<file path="src/rtl/uart_rx_fifo.sv">
// uart_rx_fifo: oversampling UART receiver with a show-ahead word FIFO.
//
// The line is resynchronised, start/stop bits are validated at mid-bit, and
// each good word is pushed into a DEPTH-entry FIFO that the consumer drains
// at its own pace.
//
// Optional feature macro: UART_RX_PARITY_EN. When it is defined, a parity bit
// follows the data bits and the i_parity_odd input is present. When it is not
// defined, there is no parity bit and o_parity_err is always 0.
//
// Ports:
//   i_clk         system clock
//   i_reset       synchronous, active-high reset
//   i_baud_tick   one-clk enable, OVERSAMPLE pulses per bit period
//   i_rx_in       asynchronous serial line, idle high
//   i_parity_odd  1 = odd parity, 0 = even (UART_RX_PARITY_EN only)
//   i_rd_en       pop the head word; ignored while the FIFO is empty
//   o_rx_data     FIFO head word, 0 while the FIFO is empty
//   o_rx_valid    FIFO not empty
//   o_rx_count    FIFO occupancy, 0..DEPTH
//   o_frame_err   1-clk pulse: a stop bit was sampled low
//   o_overflow    1-clk pulse: a completed word was dropped (FIFO full)
//   o_parity_err  1-clk pulse: parity mismatch
module uart_rx_fifo #(
  parameter int unsigned DATA_BITS  = 8,
  parameter int unsigned OVERSAMPLE = 16,
  parameter int unsigned DEPTH      = 8,
  parameter int unsigned STOP_BITS  = 1
) (
  input  logic                   i_clk,
  input  logic                   i_reset,
  input  logic                   i_baud_tick,
  input  logic                   i_rx_in,
`ifdef UART_RX_PARITY_EN
  input  logic                   i_parity_odd,
`endif
  input  logic                   i_rd_en,
  output logic [DATA_BITS-1:0]   o_rx_data,
  output logic                   o_rx_valid,
  output logic [$clog2(DEPTH):0] o_rx_count,
  output logic                   o_frame_err,
  output logic                   o_overflow,
  output logic                   o_parity_err
);

  localparam int unsigned TW = $clog2(OVERSAMPLE);
  localparam int unsigned AW = $clog2(DEPTH);
  localparam logic [TW-1:0] TICK_MID  = TW'(OVERSAMPLE / 2 - 1);
  localparam logic [TW-1:0] TICK_LAST = TW'(OVERSAMPLE - 1);
  localparam logic [3:0]    DATA_LAST = 4'(DATA_BITS - 1);
  localparam logic [3:0]    STOP_LAST = 4'(STOP_BITS - 1);
  localparam logic [AW:0]   FULL      = (AW + 1)'(DEPTH);

  typedef enum logic [2:0] {
    StIdle,
    StStart,
    StData,
`ifdef UART_RX_PARITY_EN
    StParity,
`endif
    StStop,
    StBreak
  } state_t;

  // Receiver registers
  logic [1:0]           r_sync;
  logic                 r_prev;      // line level at the previous baud tick
  state_t               r_state;
  logic [TW-1:0]        r_tick;
  logic [3:0]           r_bit;
  logic [DATA_BITS-1:0] r_shift;
  logic                 r_stop_bad;
  logic                 r_par_bad;
  logic                 r_commit;
  logic                 r_frame_err;
  logic                 r_parity_err;
`ifdef UART_RX_PARITY_EN
  logic                 r_par_odd;
`endif

  // FIFO registers
  logic [DATA_BITS-1:0] r_mem [DEPTH];
  logic [AW-1:0]        r_wr_ptr;
  logic [AW-1:0]        r_rd_ptr;
  logic [AW:0]          r_count;
  logic                 r_overflow;

  // Next-state wires
  logic                 w_rx;
  logic                 w_mid;
  logic [TW-1:0]        w_tick_inc;
  state_t               w_state_nxt;
  logic [TW-1:0]        w_tick_nxt;
  logic [3:0]           w_bit_nxt;
  logic [DATA_BITS-1:0] w_shift_nxt;
  logic                 w_prev_nxt;
  logic                 w_stop_bad_nxt;
  logic                 w_par_bad_nxt;
  logic                 w_commit_nxt;
  logic                 w_frame_err_nxt;
  logic                 w_parity_err_nxt;
  logic                 w_full;
  logic                 w_pop;
  logic                 w_push;

  assign w_rx       = r_sync[1];
  assign w_mid      = (r_tick == TICK_MID);
  // The tick counter free-runs from the start edge, so every later mid-bit
  // point lands exactly one bit period after the previous one.
  assign w_tick_inc = (r_tick == TICK_LAST) ? '0 : r_tick + 1'b1;

  always_comb begin
    w_state_nxt      = r_state;
    w_tick_nxt       = r_tick;
    w_bit_nxt        = r_bit;
    w_shift_nxt      = r_shift;
    w_prev_nxt       = r_prev;
    w_stop_bad_nxt   = r_stop_bad;
    w_par_bad_nxt    = r_par_bad;
    w_commit_nxt     = 1'b0;
    w_frame_err_nxt  = 1'b0;
    w_parity_err_nxt = 1'b0;
    if (i_baud_tick) begin
      w_prev_nxt = w_rx;
      w_tick_nxt = w_tick_inc;
      unique case (r_state)
        StIdle: begin
          if (r_prev && !w_rx) begin
            w_state_nxt    = StStart;
            w_tick_nxt     = '0;
            w_bit_nxt      = '0;
            w_stop_bad_nxt = 1'b0;
            w_par_bad_nxt  = 1'b0;
          end
        end
        StStart: begin
          if (w_mid) w_state_nxt = w_rx ? StIdle : StData;
        end
        StData: begin
          if (w_mid) begin
            w_shift_nxt = {w_rx, r_shift[DATA_BITS-1:1]};
            if (r_bit == DATA_LAST) begin
              w_bit_nxt   = '0;
`ifdef UART_RX_PARITY_EN
              w_state_nxt = StParity;
`else
              w_state_nxt = StStop;
`endif
            end else begin
              w_bit_nxt = r_bit + 4'd1;
            end
          end
        end
`ifdef UART_RX_PARITY_EN
        StParity: begin
          if (w_mid) begin
            w_par_bad_nxt = w_rx != ((^r_shift) ^ r_par_odd);
            w_state_nxt   = StStop;
          end
        end
`endif
        StStop: begin
          if (w_mid) begin
            if (r_bit == STOP_LAST) begin
              w_bit_nxt = '0;
              // Frame error outranks parity error; either one drops the word.
              if (r_stop_bad || !w_rx) begin
                w_frame_err_nxt = 1'b1;
                w_state_nxt     = StBreak;
              end else if (r_par_bad) begin
                w_parity_err_nxt = 1'b1;
                w_state_nxt      = StIdle;
              end else begin
                w_commit_nxt = 1'b1;
                w_state_nxt  = StIdle;
              end
            end else begin
              w_stop_bad_nxt = r_stop_bad | !w_rx;
              w_bit_nxt      = r_bit + 4'd1;
            end
          end
        end
        StBreak: begin
          if (w_rx) w_state_nxt = StIdle;
        end
        default: w_state_nxt = StIdle;
      endcase
    end
  end

  always_ff @(posedge i_clk) begin
    if (i_reset) begin
      r_sync       <= 2'b11;
      r_prev       <= 1'b1;
      r_state      <= StIdle;
      r_tick       <= '0;
      r_bit        <= '0;
      r_shift      <= '0;
      r_stop_bad   <= 1'b0;
      r_par_bad    <= 1'b0;
      r_commit     <= 1'b0;
      r_frame_err  <= 1'b0;
      r_parity_err <= 1'b0;
    end else begin
      r_sync       <= {r_sync[0], i_rx_in};
      r_prev       <= w_prev_nxt;
      r_state      <= w_state_nxt;
      r_tick       <= w_tick_nxt;
      r_bit        <= w_bit_nxt;
      r_shift      <= w_shift_nxt;
      r_stop_bad   <= w_stop_bad_nxt;
      r_par_bad    <= w_par_bad_nxt;
      r_commit     <= w_commit_nxt;
      r_frame_err  <= w_frame_err_nxt;
      r_parity_err <= w_parity_err_nxt;
    end
  end

`ifdef UART_RX_PARITY_EN
  // Parity sense is latched at the start edge so it is stable for the frame.
  always_ff @(posedge i_clk) begin
    if (i_reset) begin
      r_par_odd <= 1'b0;
    end else if (i_baud_tick && r_state == StIdle && r_prev && !w_rx) begin
      r_par_odd <= i_parity_odd;
    end
  end
`endif

  // FIFO. r_shift is untouched until the next frame's data bits, so it still
  // holds the committed word on the cycle after r_commit.
  assign w_full = (r_count == FULL);
  assign w_pop  = i_rd_en && (r_count != '0);
  assign w_push = r_commit && (!w_full || w_pop);

  always_ff @(posedge i_clk) begin
    if (!i_reset && w_push) r_mem[r_wr_ptr] <= r_shift;
  end

  always_ff @(posedge i_clk) begin
    if (i_reset) begin
      r_wr_ptr   <= '0;
      r_rd_ptr   <= '0;
      r_count    <= '0;
      r_overflow <= 1'b0;
    end else begin
      if (w_push) r_wr_ptr <= r_wr_ptr + 1'b1;
      if (w_pop)  r_rd_ptr <= r_rd_ptr + 1'b1;
      if (w_push && !w_pop)      r_count <= r_count + 1'b1;
      else if (!w_push && w_pop) r_count <= r_count - 1'b1;
      r_overflow <= r_commit && w_full && !w_pop;
    end
  end

  assign o_rx_valid   = (r_count != '0);
  assign o_rx_count   = r_count;
  assign o_rx_data    = o_rx_valid ? r_mem[r_rd_ptr] : '0;
  assign o_frame_err  = r_frame_err;
  assign o_overflow   = r_overflow;
  assign o_parity_err = r_parity_err;

endmodule
</file>
<file path="config.mk">
export PLATFORM = asap7
export DESIGN_NAME = uart_rx_fifo
export DESIGN_NICKNAME = d
export VERILOG_FILES = /design/src/rtl/uart_rx_fifo.sv
export SDC_FILE = /design/constraint.sdc
export NUM_CORES = 1
export LEC_CHECK = 0
export ABC_CLOCK_PERIOD_IN_PS = 465
export BUFFER_PORTS_ARGS = -buffer_cell BUFx2_ASAP7_75t_R
export CAP_MARGIN = 25
export CORE_ASPECT_RATIO = 0.5
export CORE_UTILIZATION = 50
export CORNER = BC
export CTS_BUF_LIST = BUFx4_ASAP7_75t_R BUFx8_ASAP7_75t_R BUFx16f_ASAP7_75t_R
export DETAILED_ROUTE_END_ITERATION = 16
export MAX_ROUTING_LAYER = M5
export PLACE_DENSITY = 0.69
export RECOVER_POWER = 25
export SYNTH_ARGS = -nofsm -noshare
export SYNTH_HDL_FRONTEND = slang
export SYNTH_SLANG_ARGS = --single-unit
</file>
<file path="constraint.sdc">
# times in ps, capacitances in fF
create_clock -name i_clk -period 465 [get_ports i_clk]
set_input_delay 46.5 -clock i_clk [delete_from_list [all_inputs] [get_ports i_clk]]
set_output_delay 46.5 -clock i_clk [all_outputs]
set_load 1 [all_outputs]
</file>
# Yosys cells after proc, flatten, opt, wreduce, memory -nomap -nowiden
# Memory sizes are Yosys's and may differ from the RTL's. A register that Yosys moved wholly into a read port is not among the register bits.
# Cells that the tools add are included.
# Widths: inputs -> output; s select.
# word_totals
out_inout_bits,16
inputBits,5
regBits,36
wordCells,99
ram_bits,64
mem_count,1
# mem_list
name,words,word_bits,rd,rd_clocked_by_memory_dff,write_ports,line,rtl
r_mem,8,8,1,1,1,82,logic [DATA_BITS-1:0] r_mem [DEPTH];
# classes
n_mux,31
bitwise_logic,5
reduce_logical,27
n_eq_ne,16
add_sub_neg,6
# ops
cell,n
$mux 4,10
$mux 3,10
$ne 2x2->1 const B,8
$pmux 3 s5,1
$add 4x1->4 const B,3
$pmux 4 s3,1
$reduce_and 5->1,2
$eq 4x3->1 const B,2
$eq 4x4->1 const B,2
$logic_and 1x1->1,8
$mux 8,1
$reduce_and 8->1,1
$add 3x1->3 const B,2
$eq 3x2->1 const B,2
$mux 1,6
$reduce_or 6->1,1
$logic_not 1->1,5
$reduce_or 5->1,1
$logic_not 4->1,1
$not 1->1,4
$reduce_bool 2->1,2
$reduce_bool 4->1,1
$sub 4x1->4 const B,1
$eq 3x1->1 const B,1
8 further kinds,9

# Depth between registers and ports, before layout
# Gate-level depths: netlist of the first run.
# logic_depth
depth_word,8
depth_mapped,7
mapped_depth_nobuf,7

# Least setup slack after synthesis of the first run
# OpenSTA, ideal clock, no wires.
# synth_path
kind,register -> register
from,register r_count[1] (netlist: o_rx_count[1])
to,register r_count[2] (netlist: o_rx_count[2])
t_arrival_ps,202.4
setup_slack_ps,247.6
t_required_ps,450.0
setup_ps,15.0
path_buffers,0
path_stages_with_launch,8
period_less_slack_ps,217.4
cell_sequence,DFFHQNx1 AND4x1 OA221x2 FAx1 NOR2x1 AO32x1 XNOR2x2 AND2x2
# synth_between
elab_chain_cells,7
elab_cells_between_ends,15
cone_classes,2 x add/sub; 1 x eq/ne; 2 x mux; 10 x reduce/logical
# synth_lines
item,line,rtl
from (decl),85,logic [AW:0] r_count;
from (signal assigned),249,if (w_push && !w_pop) r_count <= r_count + 1'b1;
from (signal assigned),250,else if (!w_push && w_pop) r_count <= r_count - 1'b1;
"parallel branches: the longest is 7 deep, another holds $sub 4x1->4",--,
# Several ways; the timed one is not identified. The select of a mux whose other input is x is not followed.
# A chain may end at the register's enable or synchronous reset.

==> results.cfg, run 1 <==
[outcome]
outcome = finished, final reports clean

[sta]
fin_crit_ps = 342
finalHoldViolCount = 0
final-setup-viol-count = 0
fin_hold_ws_ps = 8.67
fin_crit_sh_pct = 73.5
rsz0062_at_grt = false
slew_headroom_pct = 31.4
max_freq_mhz = 2930
finalSetupTns_ps = 0
drv_slew = 0
worstMarginPinSlew_ps = 220
fin_skew_ps = 3.59

[drt]
vias = 4692
drt_wl_total_um = 1310
drc = 0
firstDrtPassIters = 4
via_per_inst = 7.45
dr.first_iter.drc_count = 136
wl_per_cell_um = 2.08
ant_nets = 0

[yosys]
yosys_warnings = 1
ys_ff_latch = 103
async_reset_ff_share_pct = 0
synthFlopType = DFFHQNx1
ys_types = 34
yosysSeqAreaShare_pct = 41.1
syn_inst = 573
syn_area_per_cell_um2 = 0.128
synth_area_um2 = 73.1
syn-num-nets = 579

[floorplanning]
initial_core_util_pct = 51.2
dieWidth_um = 19.1
dieArea_um2 = 201
pin_count = 21
core_um2 = 143
num_rows = 31
die_h_um = 10.5

[flow_run]
maxCapViolations = 0

[clocking]
ctsResizeCount = 0
cts_hold_buf = 0
cts_max_level = 3
clk_pin_slew_worst_paths_ps = 26
clk_latency_ps = 50
postCtsSetupRepairBufs = 0
cts.sinks = 103
cts_max_path_buffers = 2
cts_root_buf = BUFx4
cts_buffers = 9
cts_tree = built

[critical_path]
r2r_slack_ps = 233
end_kind = output pin
worstSetupPathType = reg2out
cp.required_ps = 419
cp.arrival_ps = 295
cp_max_fo = 64
critPathLaunchType = flop

[grt]
grt_start_max_net_pins = 65
gr-usage-all-layers_pct = 10.6
grt_pass1_wl_um = 2090
grt_pass1_vias = 4253
gr-total-overflow = 0

[pwr]
vdd.ir_drop.worst_mv = 2.82
pwr_density_cell_mw_per_mm2 = 10800
p_leak_nw = 53.2

[layout]
drive_gt1_share_pct = 30.8
final_util_pct = 52.4
final_nets = 569
areaGrowthSynthToFinish_pct = 2.46
insertedDiodeCount = 0

[place]
dp_hpwl_um = 931
port_buffers = 19
place_congestion = 0.634

[min_path]
hp-class = in2reg
cell usage in the layout (no fill, tap or decap), types with 3 or more instances in the layout:
master,instances
DFFHQNx1,102
NAND2x1,71
INVx1,67
OA211x2,47
AOI21x1,45
AND2x2,39
AND3x1,38
OA21x2,32
OR3x1,22
BUFx2,20
AO21x1,10
BUFx4,10
AND4x1,8
NOR2x1,8
OR2x2,6
XNOR2x2,6
OR4x1,4
OR5x1,4
NAND3x1,3
OAI21x1,3
report_power, final:
part | switching, mW | total [mW] | internal [mW] | leakage (nW)
logic | 0.0838 | 0.207 | 0.124 | 36.6
clock network | 0.116 | 0.211 | 0.0949 | 1.60
registers | 0.0433 | 0.392 | 0.348 | 15.0
final cells by class:
type	count	area, um^2
inverter	68	2.99
multi-input combinational	360	36.5
sequential	103	30.0
tap	62	1.81
clock buffer	13	1.69
timing repair buffer	20	1.46
fill	734	68.0
tie	1	0.0437
clock inverter	3	0.277
logic make-up (layout without fill, tap and decap cells):
logic type,count (synthesis),count (layout),share of synthesized area (%)
flip-flops,103,103,41.1
buffers and inverters,109,104,8.80
AO/OA/AOI/OAI,143,143,22.1
XOR/XNOR,7,7,1.54
adder cells (fa/ha/maj),1,1,0.279
AND/OR/NAND/NOR,209,209,26.1
other,1,1,0.0599
sequential cells by signal, indices dropped and copies added, names as in the netlist, named ones only:
register and cells:
r_prev 1, r_shift 8, r_mem 64, o_rx_count 4
r_bit 4, r_state 3, r_stop_bad 1, r_commit 1
r_wr_ptr 3, r_tick 4, r_rd_ptr 3, r_sync 2
o_frame_err 1, o_overflow 1
path summary, 6_finish.rpt:
| kind | start | end | cells past startpoint |
|---|---|---|---|
| max | flop | o_rx_data[5] | 4 |
| min | i_rx_in | r_sync[0] | 2 |
| max reg2reg | o_rx_count[1] | r_mem[5][5] | 4 |
| min reg2reg | r_sync[0] | r_sync[1] | 1 |
metal layers:
metal	up-vias	GRT usage (%)	routed length, um
M1	1899	-	-
M2	2592	21.0	623
M3	179	15.1	592
M4	22	2.33	78
M5	0	1.06	15
M6	0	-	0
M7	-	-	0
synth_stat cells, types with 2 or more instances:
master	number	area, um^2
BUFx6f	4	0.583
AND2x2	39	3.41
NAND2x2	2	0.292
AO21x1	10	0.875
OA211x2	47	5.48
DFFHQNx1	103	30.0
BUFx2	26	1.90
AO32x1	2	0.233
OR2x2	6	0.525
OR4x1	4	0.408
AOI21x1	45	5.25
BUFx3	11	0.962
XNOR2x2	6	0.962
OA21x2	32	3.27
AND5x1	2	0.233
AND4x1	7	0.714
AO33x2	2	0.292
NOR2x1	8	0.700
NAND3x1	3	0.481
AND3x1	38	3.32
OR5x1	4	0.467
NAND2x1	71	6.21
OR3x1	22	1.92
INVx1	67	2.93
OAI21x1	3	0.350
per-stage QoR:
step                      power (mW)  area, um^2  std cells  setup slack (ps)
final                          0.810        74.9        630               123
after floorplan                0.562        73.1        573               248
after CTS                      0.814        74.9        630               137
after detailed placement       0.614        72.9        614               195
after global placement         0.613        72.9        614               196
after global routing           0.833        74.9        630               116
critical path, stage by stage, from the launching register on:
cell and delay [ps]:
DFFHQNx2 109, OA211x2 56, OR3x1 21, AND3x1 13
BUFx2 13
(Power assumes the default switching activity.)
==> run 2, diff against run 1 <==
--- a/config.mk
+++ b/config.mk
@@ -5,7 +5,8 @@
 export SDC_FILE = /design/constraint.sdc
 export NUM_CORES = 1
 export LEC_CHECK = 0
-export ABC_CLOCK_PERIOD_IN_PS = 465
+export ABC_AREA = 1
+export ABC_CLOCK_PERIOD_IN_PS = 295
 export BUFFER_PORTS_ARGS = -buffer_cell BUFx2_ASAP7_75t_R
 export CAP_MARGIN = 25
 export CORE_ASPECT_RATIO = 0.5
@@ -14,7 +15,7 @@
 export CTS_BUF_LIST = BUFx4_ASAP7_75t_R BUFx8_ASAP7_75t_R BUFx16f_ASAP7_75t_R
 export DETAILED_ROUTE_END_ITERATION = 16
 export MAX_ROUTING_LAYER = M5
-export PLACE_DENSITY = 0.69
+export PLACE_DENSITY = 0.71
 export RECOVER_POWER = 25
 export SYNTH_ARGS = -nofsm -noshare
 export SYNTH_HDL_FRONTEND = slang
==> constraint.sdc (replaced) <==
# times in ps, capacitances in fF
create_clock -name i_clk -period 295 [get_ports i_clk]
set_input_delay 29.5 -clock i_clk [delete_from_list [all_inputs] [get_ports i_clk]]
set_output_delay 29.5 -clock i_clk [all_outputs]
set_load 1 [all_outputs]
==> run 2 against run 1 <==
- clock power is 46% higher
- hold slack got worse by 3.5 ps
- sequential power increased by 50%
- design area up 10%
- first-iteration DRC count decreased by 15%
- combinational power grew 88%
- clock skew about the same
- routed wire length rose by 8.3%
- via count up 8.6%
- register-to-register slack got worse by 170 ps
- setup slack got worse by 85 ps
- synthesized cell count rose by 13%
- critical endpoint unchanged
- largest power group unchanged
==> results.cfg, run 2 <==
[outcome]
outcome = finished, final reports clean

[yosys]
ys_types = 31
ys_ff_latch = 103
synthTopCellsByCount = 129 x OAI21x1, 103 x DFFHQNx1, 96 x AO21x1
synth_area_leaders = DFFHQNx1 38%, OAI21x1 19%, AO21x1 10%, INVx1 4.9%, NOR2x1 4.7%
synthFlopType = DFFHQNx1
synth.most_common_cell = OAI21x1
async_reset_ff_share_pct = 0
yosys_warnings = 1
synth_area_um2 = 80.1
syn_inst = 648
yosysSeqAreaShare_pct = 37.5
synth_top_area_share_pct = 37.5
syn_area_per_cell_um2 = 0.124
yosysTopAreaCell = DFFHQNx1
syn-num-nets = 654

[drt]
wl_per_cell_um = 1.98
vias = 5097
ant_nets = 0
via_per_inst = 7.14
firstDrtPassIters = 3
wl_m3_um = 668
dr.first_iter.drc_count = 116
drc = 0
drt_wl_total_um = 1420
wl_m2_um = 630
dr_wl_m4_um = 108

[sta]
fin_crit_ps = 256
fin_ws_ps = 38.7
max_freq_mhz = 3900
rsz0062_at_grt = false
drv_slew = 0
worstMarginPinSlew_ps = 143
final-setup-viol-count = 0
fin_hold_ws_ps = 5.19
finalSetupTns_ps = 0
fin_crit_sh_pct = 86.9
fin_skew_ps = 3.58
slew_headroom_pct = 55.3
finalHoldViolCount = 0

[floorplanning]
initial_core_util_pct = 52.0
num_rows = 32
pin_count = 21
dieWidth_um = 19.9
dieArea_um2 = 218
die_h_um = 10.9
core_um2 = 154

[grt]
grt_pass1_wl_um = 2260
gr-total-overflow = 0
grt_start_max_net_pins = 33
gr-usage-all-layers_pct = 10.7
grt_pass1_vias = 4597

[layout]
final_util_pct = 53.5
drive_gt1_share_pct = 11.8
insertedDiodeCount = 0
nFillCells = 826
largest-register = r_mem
layout.area.seq_um2 = 30.0
layout_commonest_cell = OAI21x1
final_area_um2 = 82.4
reg_top3 = r_mem x64, r_shift x8
areaGrowthSynthToFinish_pct = 2.91
final_nets = 652
multi_input_area_um2 = 42.1
stdcell_count = 714
largest_register_ffs = 64
layout_common_cells = 129 x OAI21x1, 103 x DFFHQNx1, 96 x AO21x1, 90 x INVx1, 44 x NOR2x1

[clocking]
clk_latency_ps = 50
cts_tree = built
postCtsSetupRepairBufs = 0
cts_buffers = 9
cts_max_level = 3
cts_max_path_buffers = 2
ctsResizeCount = 0
clk_pin_slew_worst_paths_ps = 22
cts_root_buf = BUFx4
cts.sinks = 103

[place]
dp_hpwl_um = 988
placed_cells = 697
post_dp_cell_area_um2 = 80.7
place_ws_ps = 56.4
port_buffers = 19
place_congestion = 0.601

[critical_path]
path_buf_inv = 1
end_kind = output pin
cp_max_fo = 10
cp.arrival_ps = 227
critPathLaunchType = flop
crit_family = simple AND/OR/NAND/NOR gates
worstSetupPathType = reg2out
cp.required_ps = 266
crit_chain = NAND2x1 > OR2x2 > OAI21x1 > NOR2x1 > BUFx2
max_stage_delay_ps = 65
crit_path_top_delay_cell = DFFHQNx1

[pwr]
vdd.ir_drop.worst_mv = 3.91
pwr_density_cell_mw_per_mm2 = 15600
finalPower_mw = 1.29
p_leak_nw = 50.3

[flow_run]
maxCapViolations = 0

[min_path]
hp-class = in2reg
-- run 2: cell types whose count changed in the layout (fill, tap and decap cells not counted), sizes merged, moves of 7 or more --
cell,before,now
AOI21,45,21
INV,71,99
NAND2,73,51
OA211,47,1
AO21,10,96
NOR2,8,44
OR3,22,0
OA21,32,4
OAI21,3,129
BUF,33,42
AND4,8,1
AND2,39,6
AND3,39,23
-- run 2: report_power, final --
| part | internal [mW] | leakage (nW) | total, mW | switching (mW) |
|---|---|---|---|---|
| sequential | 0.554 | 16.2 | 0.587 | 0.0335 |
| combinational | 0.169 | 32.7 | 0.390 | 0.221 |
| clock | 0.127 | 1.39 | 0.309 | 0.182 |
-- run 2: area by class of cell --
| cell class | count | share of cell area, % |
|---|---|---|
| clock buffers | 11 | 1.72 |
| multi-input cells | 405 | 51.1 |
| inverters | 95 | 5.20 |
| clock inverters | 4 | 0.389 |
| repair buffers | 31 | 2.87 |
| well taps | 64 | 2.26 |
| flip-flops and latches | 103 | 36.4 |
| tie cells | 1 | 0.0531 |
-- run 2: final timing paths --
| kind | slack [ps] | depth (start not counted) | endpoint | from |
|---|---|---|---|---|
| max | 39 | 5 | o_rx_data[5] | o_rx_count[0] |
| min | 5 | 2 | r_prev | i_baud_tick |
| max reg2reg | 60 | 6 | r_mem[3][3] | o_rx_count[0] |
| min reg2reg | 31 | 1 | r_sync[1] | r_sync[0] |
-- run 2: repair_timing --
| action | 4_1_cts | 5_1_grt |
|---|---|---|
| hold buffers | 2 | 0 |
| endpoints found under the hold margin | 1 | 0 |
| endpoints found under the setup margin | 0 | 0 |
-- run 2: logic make-up after synthesis --
kind of cell,count (synthesis),synth area share [%]
adders and majority gates,1,0.255
xor gates and xnor gates,2,0.401
buffers and inverters,139,9.81
other,1,0.0546
and+or+nand+nor,149,18.5
DFF,103,37.5
AOI/OAI and AO/OA,253,33.5
-- run 2: metal layers --
| metal | track usage, % | vias up | part of all wire [%] |
|---|---|---|---|
| M1 | - | 2109 | - |
| M2 | 20.9 | 2787 | 44 |
| M3 | 15.6 | 187 | 47 |
| M4 | 2.54 | 14 | 7.6 |
| M5 | 1.14 | 0 | 0.71 |
| M6 | - | 0 | 0 |
| M7 | - | - | 0 |
==> run 3, diff against run 2 <==
--- a/config.mk
+++ b/config.mk
@@ -5,7 +5,6 @@
 export SDC_FILE = /design/constraint.sdc
 export NUM_CORES = 1
 export LEC_CHECK = 0
-export ABC_AREA = 1
 export ABC_CLOCK_PERIOD_IN_PS = 295
 export BUFFER_PORTS_ARGS = -buffer_cell BUFx2_ASAP7_75t_R
 export CAP_MARGIN = 25
==> run 3 against run 2 <==
- largest cell class unchanged
- register-to-register slack improved by 12 ps
- largest power group unchanged
- clock skew rose by 0.25 ps
- critical path type unchanged
- cell count fell by 11%
- utilization fell by 0.60 points
- flip-flop and latch count did not move
- power rose by 0.13%
==> results.cfg, run 3 (synthesis results as in run 1) <==
[clocking]
cts_max_level = 3
cts_hold_buf = 2
cts_tree = built
clk_latency_ps = 51
cts.sinks = 103
ctsResizeCount = 0
cts_max_path_buffers = 2
clk_pin_slew_worst_paths_ps = 23
cts_root_buf = BUFx4
cts_buffers = 9
postCtsSetupRepairBufs = 0

[min_path]
hp-class = in2reg

[sta]
slew_headroom_pct = 66.1
fin_crit_sh_pct = 94.9
fin_crit_ps = 280
rsz0062_at_grt = false
worstMarginPinSlew_ps = 108
fin_ws_ps = 14.9
max_freq_mhz = 3570
drv_slew = 0
final-setup-viol-count = 0
finalHoldViolCount = 0
finalSetupTns_ps = 0
fin_skew_ps = 3.83

[layout]
stdcell_count = 636
largest-register = r_mem
insertedDiodeCount = 0
layout_common_cells = 102 x DFFHQNx1, 71 x NAND2x1, 67 x INVx1, 47 x OA211x2, 45 x AOI21x1
reg_top3 = r_mem x64, r_shift x8
final_nets = 575
layout_commonest_cell = DFFHQNx1
largest_register_ffs = 64
drive_gt1_share_pct = 31.5
final_area_um2 = 75.6
areaGrowthSynthToFinish_pct = 3.47

[pwr]
intPower_mw = 0.883
clkPwrFrac_pct = 25.8
vdd.ir_drop.worst_mv = 3.97
p_seq_share_pct = 45.4
pwr_density_cell_mw_per_mm2 = 17000
p_sw_share_pct = 31.4
p_leak_nw = 53.9
p_sw_mw = 0.405
finalPower_mw = 1.29
pwr-share-comb_pct = 28.8

[place]
place_ws_ps = 71.7
placed_cells = 618
dp_hpwl_um = 901
port_buffers = 19
post_dp_cell_area_um2 = 73.3
place_congestion = 0.593

[grt]
grt_pass1_vias = 4206
gr-usage-all-layers_pct = 10.5
grt_pass1_wl_um = 2050
gr-total-overflow = 0
grt_start_max_net_pins = 28

[critical_path]
r2r_slack_ps = 72
r2r-end = r_mem[1][7]
rr_worst_depth = 4
cp.arrival_ps = 251
r2r-start = o_rx_count[1]
endpoint = o_rx_data[3]
cp.required_ps = 266
end_kind = output pin
worstSetupPathType = reg2out
critPathLaunchType = flop
cp_max_fo = 18

[drt]
wl_per_cell_um = 2.03
vias = 4743
firstDrtPassIters = 2
drt_wl_total_um = 1290
dr.first_iter.drc_count = 147
drc = 0
via_per_inst = 7.46
ant_nets = 0

[outcome]
outcome = finished, final reports clean

[floorplanning]
dieArea_um2 = 201
initial_core_util_pct = 51.2
num_rows = 31
dieWidth_um = 19.1
core_um2 = 143
die_h_um = 10.5
pin_count = 21

[flow_run]
maxCapViolations = 0
run 3: how the worst min path moves through the flow:
stage,end,start,cells after the start
floorplan,r_sync[1],r_sync[0],1
global placement,r_sync[1],r_sync[0],1
detailed placement,r_sync[1],r_sync[0],1
CTS,r_sync[0],i_rx_in,3
global route,r_sync[0],i_rx_in,3
finish,r_sync[0],i_rx_in,3
run 3: final cells by class:
type                    count  area, um^2
inverters                  68        2.99
clock buffers              11        1.41
repair buffers             26        2.01
multi-input cells         360        36.5
flip-flops and latches    103        30.0
fillers                   762        67.2
clock inverters             5       0.744
well taps                  62        1.81
tie cells                   1      0.0437
run 3: per-layer routing:
layer / wire (um) / part of all wire, % / vias to the layer above / GRT usage (%)
M4: 91 / 7.0 / 27 / 2.45
M6: 0 / 0 / 0 / -
M3: 594 / 46 / 196 / 15.3
M5: 19 / 1.5 / 0 / 1.50
M7: 0 / 0 / - / -
M2: 589 / 46 / 2609 / 19.8
M1: - / - / 1911 / -
run 3: metrics by stage:
step	util [%]	hold WS, ps
final	52.9	3.19
after global routing	52.9	0.155
after CTS	53.0	1.21
after detailed placement	51.3	31.0
after global placement	51.3	31.1
after floorplan	-	30.4
run 3: power by group through the flow:
stage	clock, mW	sequential [mW]	combinational, mW
6_report	0.332	0.585	0.371
5_1_grt	0.347	0.587	0.390
4_1_cts	0.334	0.585	0.375
3_5_place_dp	0	0.607	0.374
3_3_place_gp	0	0.607	0.372
2_1_floorplan	0	0.590	0.295
run 3: worst max-delay path, cell delays in order (launching register included):
cell	delay (ps)
DFFHQNx2	72
BUFx3	33
NAND2x1	8
OA211x2	27
OR3x1	24
AND3x1	14
BUFx2	13
